File: src/rtl/pipe_perf_monitor.sv
// Per-stage instruction-event counters with a sticky pass/fail/watchdog verdict FSM.
// cnt_out has one cycle of registered latency; no backpressure, and events are dropped once done=1.
module pipe_perf_monitor #(
    parameter  int NSTAGE = 4,
    parameter  int CNT_W  = 32,
    parameter  int PC_W   = 32,
    parameter  int WDOG_W = 16,
    localparam int SEL_W  = (NSTAGE > 1) ? $clog2(NSTAGE) : 1
) (
    input  logic              clk,
    input  logic              reset,
    input  logic              enable,
    input  logic              clear,
    input  logic [NSTAGE-1:0] stage_v,
    input  logic              pc_v,
    input  logic [PC_W-1:0]   pc_i,
    input  logic [PC_W-1:0]   pass_pc,
    input  logic [PC_W-1:0]   fail_pc,
    input  logic [WDOG_W-1:0] wdog_limit,
    input  logic [SEL_W-1:0]  cnt_sel,
    output logic [CNT_W-1:0]  cnt_out,
    output logic [2:0]        state,
    output logic              done,
    output logic [NSTAGE-1:0] sat
);

    typedef enum logic [2:0] {
        S_IDLE    = 3'd0,
        S_RUN     = 3'd1,
        S_PASS    = 3'd2,
        S_FAIL    = 3'd3,
        S_TIMEOUT = 3'd4
    } state_t;

    state_t            cur_state;
    state_t            nxt_state;
    logic [CNT_W-1:0]  cnt [NSTAGE];
    logic [WDOG_W-1:0] wdog;
    logic [WDOG_W-1:0] wdog_inc;
    logic              retire;
    logic              run_active;
    logic              fail_hit;
    logic              pass_hit;
    logic              wdog_fire;
    logic              wipe;

    assign wipe       = !reset || clear;
    assign retire     = stage_v[NSTAGE-1];
    assign run_active = (cur_state == S_RUN) && enable;
    assign fail_hit   = pc_v && (pc_i == fail_pc);
    assign pass_hit   = pc_v && (pc_i == pass_pc);

    // Watchdog compare uses the value it would take this edge, so limit=N fires on the Nth idle cycle.
    always_comb begin
        wdog_inc  = (&wdog) ? wdog : wdog + 1'b1;
        wdog_fire = !retire && (wdog_limit != '0) && (wdog_inc == wdog_limit);
    end

    always_ff @(posedge clk) begin
        if (wipe) begin
            cur_state <= S_IDLE;
        end else begin
            cur_state <= nxt_state;
        end
    end

    always_comb begin
        nxt_state = cur_state;
        case (cur_state)
            S_IDLE: begin
                if (enable) nxt_state = S_RUN;
            end
            S_RUN: begin
                if (!enable)        nxt_state = S_IDLE;
                else if (fail_hit)  nxt_state = S_FAIL;
                else if (pass_hit)  nxt_state = S_PASS;
                else if (wdog_fire) nxt_state = S_TIMEOUT;
            end
            S_PASS, S_FAIL, S_TIMEOUT: nxt_state = cur_state;
            default: nxt_state = S_IDLE;
        endcase
    end

    always_comb begin
        state = cur_state;
        done  = (cur_state == S_PASS) || (cur_state == S_FAIL) || (cur_state == S_TIMEOUT);
    end

    always_ff @(posedge clk) begin
        if (wipe) begin
            for (int k = 0; k < NSTAGE; k++) cnt[k] <= '0;
            sat <= '0;
        end else if (run_active) begin
            for (int k = 0; k < NSTAGE; k++) begin
                if (stage_v[k]) begin
                    if (&cnt[k]) sat[k] <= 1'b1;
                    else         cnt[k] <= cnt[k] + 1'b1;
                end
            end
        end
    end

    always_ff @(posedge clk) begin
        if (wipe) begin
            wdog <= '0;
        end else if (run_active) begin
            wdog <= retire ? '0 : wdog_inc;
        end
    end

    always_ff @(posedge clk) begin
        if (wipe) begin
            cnt_out <= '0;
        end else if (int'(cnt_sel) < NSTAGE) begin
            cnt_out <= cnt[cnt_sel];
        end else begin
            cnt_out <= '0;
        end
    end

endmodule

File: config.mk
export PLATFORM = ihp-sg13g2
export DESIGN_NAME = pipe_perf_monitor
export DESIGN_NICKNAME = d
export VERILOG_FILES = /design/src/rtl/pipe_perf_monitor.sv
export SDC_FILE = /design/constraint.sdc
export NUM_CORES = 1
export LEC_CHECK = 0
export ABC_AREA = 0
export BUFFER_PORTS_ARGS = -buffer_cell sg13g2_buf_4
export CAP_MARGIN = 0
export CORE_MARGIN = 20
export CORE_UTILIZATION = 50
export DETAILED_ROUTE_END_ITERATION = 8
export PLACE_DENSITY = 0.7
export SLEW_MARGIN = 10
export SYNTH_ARGS = -nofsm -noshare
export SYNTH_HDL_FRONTEND = slang
export SYNTH_SLANG_ARGS = --single-unit
File: constraint.sdc
create_clock -name clk -period 2 [get_ports clk]
set_input_delay 0 -clock clk [delete_from_list [all_inputs] [get_ports clk]]
set_output_delay 0 -clock clk [all_outputs]
set_load 0.005 [all_outputs]
Word-level counts from Yosys, hierarchy flattened
Memory sizes are Yosys's and may differ from the RTL's. A register that Yosys moved wholly into a read port is not among the register bits.
Cells that the tools add are included.

cells by class
  $add $sub $neg = 5
  equal/unequal tests = 9
  mux-type cells = 34
  bitwise gates (word level) = 5
  reduce and logical (&&, ||, !) cells = 23

operator list
  kind                                                                    number
  34-bit AND reduction                                                    4
  32-bit by 1-bit adder with 32-bit output (second input constant)        4
  32-bit two-way mux                                                      4
  32-bit AND reduction                                                    4
  32-bit equality test                                                    2
  16-bit two-way mux                                                      2
  1-bit two-way mux                                                       22
  16-bit by 1-bit adder with 16-bit output (second input constant)        1
  16-bit equality test                                                    1
  16-bit AND reduction                                                    1
  16-bit nonzero test                                                     1
  3-bit two-way mux                                                       5
  3-bit one-hot mux with 3 select lines                                   1
  3-bit by 2-bit equality test with 1-bit output (second input constant)  2
  1-bit logical AND                                                       5
  5-bit != test (second input constant)                                   1
  1-bit bitwise OR                                                        4
  3-bit by 1-bit equality test with 1-bit output (second input constant)  1
  3-bit equality test (second input constant)                             1
  3-bit zero test                                                         1
  1-bit logical OR                                                        3
  3-bit AND reduction                                                     1
  3-bit OR reduction                                                      1
  1-bit zero test                                                         2
  other kinds (2)                                                         2

storage, ports and cells
  flip-flop bits (word level) = 23
  memory bits (writable) = 128
  input port bits = 123
  output and inout port bits = 40
  logic and storage cells = 83
  memories kept = 1

memory list
  name  words  width  read ports  clocked after memory_dff  wr ports  line  text
  cnt   4      32     5           1                         4         37    logic [CNT_W-1:0] cnt [NSTAGE];

Logic depth before layout (Yosys ltp)
  word-level depth = 9
  mapped depth = 13
  depth with buffers taken out = 7

Worst setup path after synthesis
Ideal clock, no wire load.

  kind = reg2reg
  from = memory cnt[1][0]
  to = memory cnt[1][30]
  library setup time = 118 ps
  arrival = 1509 ps
  required time = 1882 ps
  path slack = 372 ps
  stages on the path, launching flop included = 11
  buffers on the path = 3
  period minus slack after synthesis = 1628 ps
  cells stage by stage = dfrbpq_1 > buf_4 > and4_1 > buf_2 > nand4_1 > buf_2 > nor4_1 > and3_1 > and4_1 > or2_1 > and3_1

RTL lines
  what         line
  from (decl)  37

==> impl_metrics.json <==
{
  "fin_nets": 1808,
  "cp.required_ns": 2.26,
  "relSlewSlack_pct": 83.2,
  "postCtsSetupBuffers": 0,
  "tritoncts": "built",
  "syn-instance-count": 1312,
  "syn_avg_cell_area_um2": 16.0,
  "final_cell_mix": "183 x dfrbpq_1, 183 x tiehi, 163 x buf_4",
  "drive_gt1_share_pct": 13.3,
  "min_path_type": "in -> reg",
  "synth_mux_area_share_pct": 6.91,
  "synth_flop_cell": "dfrbpq_1",
  "grt_pass1_wl_mm": 70.9,
  "slew_viol_final": 0,
  "antenna_cells": 0,
  "final.setup.tns_ns": 0,
  "synth_warnings": 1,
  "p_leak_nw": 1070,
  "hold_viol": 0,
  "seq_area_frac_synth_pct": 42.6,
  "drt_iter0_drc": 666,
  "status": "finished, violations left",
  "n_tap_cell": 0,
  "num_vias": 10125,
  "p_comb_share_pct": 5.2,
  "cap_violations": 0,
  "yosys.area.top_type": "dfrbpq_1",
  "viasPerCell": 5.98,
  "finalCriticalPeriod_ns": 1.84,
  "die_area_mm2": 0.0601,
  "cts_root_buf": "buf_8",
  "wl_per_cell_um": 27.1,
  "synth-simple-area-share_pct": 25.5,
  "cellPowerDensity_mw_per_mm2": 345,
  "core_area_mm2": 0.0411,
  "drtAntennaViolNets": 0,
  "fillCellCount": 2154,
  "numClockSinks": 183,
  "synth_comb_area_leader": "simple AND/OR/NAND/NOR gates",
  "setup_viol": 0,
  "min_period_over_period_pct": 91.8,
  "fin_total_pwr_mw": 8.99,
  "area_growth_pct": 23.8,
  "routabilityCongestion": 0.537,
  "internal-power_mw": 7.61,
  "clk_pin_slew_ns": 0.03,
  "num_rows": 53,
  "numCtsBuffers": 49,
  "pin_count": 163,
  "p_switching_mw": 1.38,
  "synth_cell_types": 37,
  "crit_fanout": 8,
  "skew_ns": 0.0199,
  "p_seq_share_pct": 55.1,
  "synthXorXnorAreaFrac_pct": 9.93,
  "port_buffers": 162,
  "drv_fanout": 1,
  "instances_no_fill": 1692,
  "fp.dieW_um": 245,
  "grt_pass1_vias": 10120,
  "drt_pass1_iterations": 5,
  "final_util_pct": 63.5,
  "violations": "fanout limit",
  "clkPwrFrac_pct": 39.6,
  "startpoint_type": "flop",
  "start_util_pct": 51.3,
  "die_h_um": 245,
  "synthesis.area_mm2": 0.0211,
  "htreeDepth": 5,
  "antenna_found_initial": 0,
  "clock.fmax_mhz": 545,
  "grt_overflow": 0,
  "grt_use_total_pct": 10.1,
  "yosys_register_bits": 183,
  "rsz0062_at_grt": "false",
  "dp_hpwl_mm": 37.4,
  "synth_top_area_share_pct": 42.6,
  "drc": 0,
  "critical_path_class": "reg -> reg",
  "dpl.cell_count": 1623,
  "clkLatencyLatePin_ns": 0.38,
  "synth_compound_area_share_pct": 8.63,
  "timing.hold.ws_ns": 0.0420,
  "power_switching_share_pct": 15.4,
  "finalWirelength_mm": 45.9,
  "peakVddDrop_v": 0.00709,
  "worstMarginPinSlew_ns": 0.422,
  "end_kind": "flop",
  "ys_top_cells_by_area": "dfrbpq_1 43%, mux4_1 5.8%, xnor2_1 5.6%, xor2_1 4.3%, o21ai_1 4.2%",
  "grt_max_degree": 17,
  "arrival_ns": 2.10,
  "clockBufferDepth": 3
}
state kept, by name (all words and copies together), names as in the netlist:
register / count
state: 3
cnt_out: 32
sat: 4
wdog: 16
cnt: 128
cell type report:
class / instances / area (um^2) / area share [%]
Clock buffer: 49 / 1500 / 5.77
Clock inverter: 9 / 49.0 / 0.188
Inverter: 39 / 212 / 0.814
Multi-Input combinational cell: 956 / 10700 / 41.2
Sequential cell: 183 / 8960 / 34.4
Tie cell: 183 / 1330 / 5.10
Timing Repair Buffer: 273 / 3270 / 12.6
per-stage QoR:
stage / cell area, um^2 / setup slack (ns)
after floorplan: 22400 / 0.372
after global placement: 24300 / 0.234
after detailed placement: 24300 / 0.210
after CTS: 26000 / 0.195
after global routing: 26100 / 0.00163
final: 26100 / 0.164
routing by layer:
metal	GRT usage (%)	routed length (um)	vias to the layer above
Metal5	0	0	-
Metal4	0	1340	0
Metal3	15.9	19900	241
Metal2	25.6	24700	4569
Metal1	-	-	5315
worst max-delay path, cell delays in order (launching register included):
cell	delay, ns
dfrbpq_1	0.24
and4_1	0.26
and4_1	0.24
and4_1	0.24
a21o_1	0.24
buf_1	0.22
a21oi_1	0.08
o21ai_1	0.13
o21ai_1	0.07
power by group through the flow:
stage	combinational (mW)	sequential, mW	clock [mW]
6_report	0.471	4.96	3.57
4_1_cts	0.464	4.96	3.60
3_3_place_gp	0.446	5.00	0
2_1_floorplan	0.252	5.00	0
5_1_grt	0.511	4.95	3.76
3_5_place_dp	0.450	5.00	0
synth_stat cells, types with 7 or more instances:
library cell / n
buf_1: 105
dfrbpq_1: 183
a22oi_1: 7
nor4_1: 28
and4_1: 33
a21oi_1: 66
nor2_1: 122
nand3_1: 84
mux2_1: 13
nand2_1: 80
buf_2: 19
mux4_1: 32
xnor2_1: 81
inv_1: 39
nand2b_1: 11
and2_1: 64
o21ai_1: 98
nor3_1: 46
and3_1: 23
a21o_1: 13
xor2_1: 63
nand4_1: 55
nor2b_1: 11
what timing repair did:
item                                   4_1_cts  5_1_grt
setup endpoints to repair                    0       10
resized for setup                            0        3
endpoints found under the hold margin       22        1
hold buffers                                10        1
cells by family after synthesis:
group	count (synthesis)
compound gates	190
xor+xnor	144
buf+inv	172
flops	183
mux	45
other cells	1
simple gates	577
worst paths after layout:
| path | startpoint | end | slack, ns | cells after the start |
|---|---|---|---|---|
| worst max-delay path | cnt[2][2] | cnt[2][10] | 0.16 | 8 |
| worst min-delay path | pc_v | state[1] | 0.04 | 5 |
| worst max register to register | cnt[2][2] | cnt[2][10] | 0.16 | 8 |
| worst min register to register | sat[1] | sat[1] | 0.30 | 2 |
No activity file was read; power rests on OpenSTA's default activity.
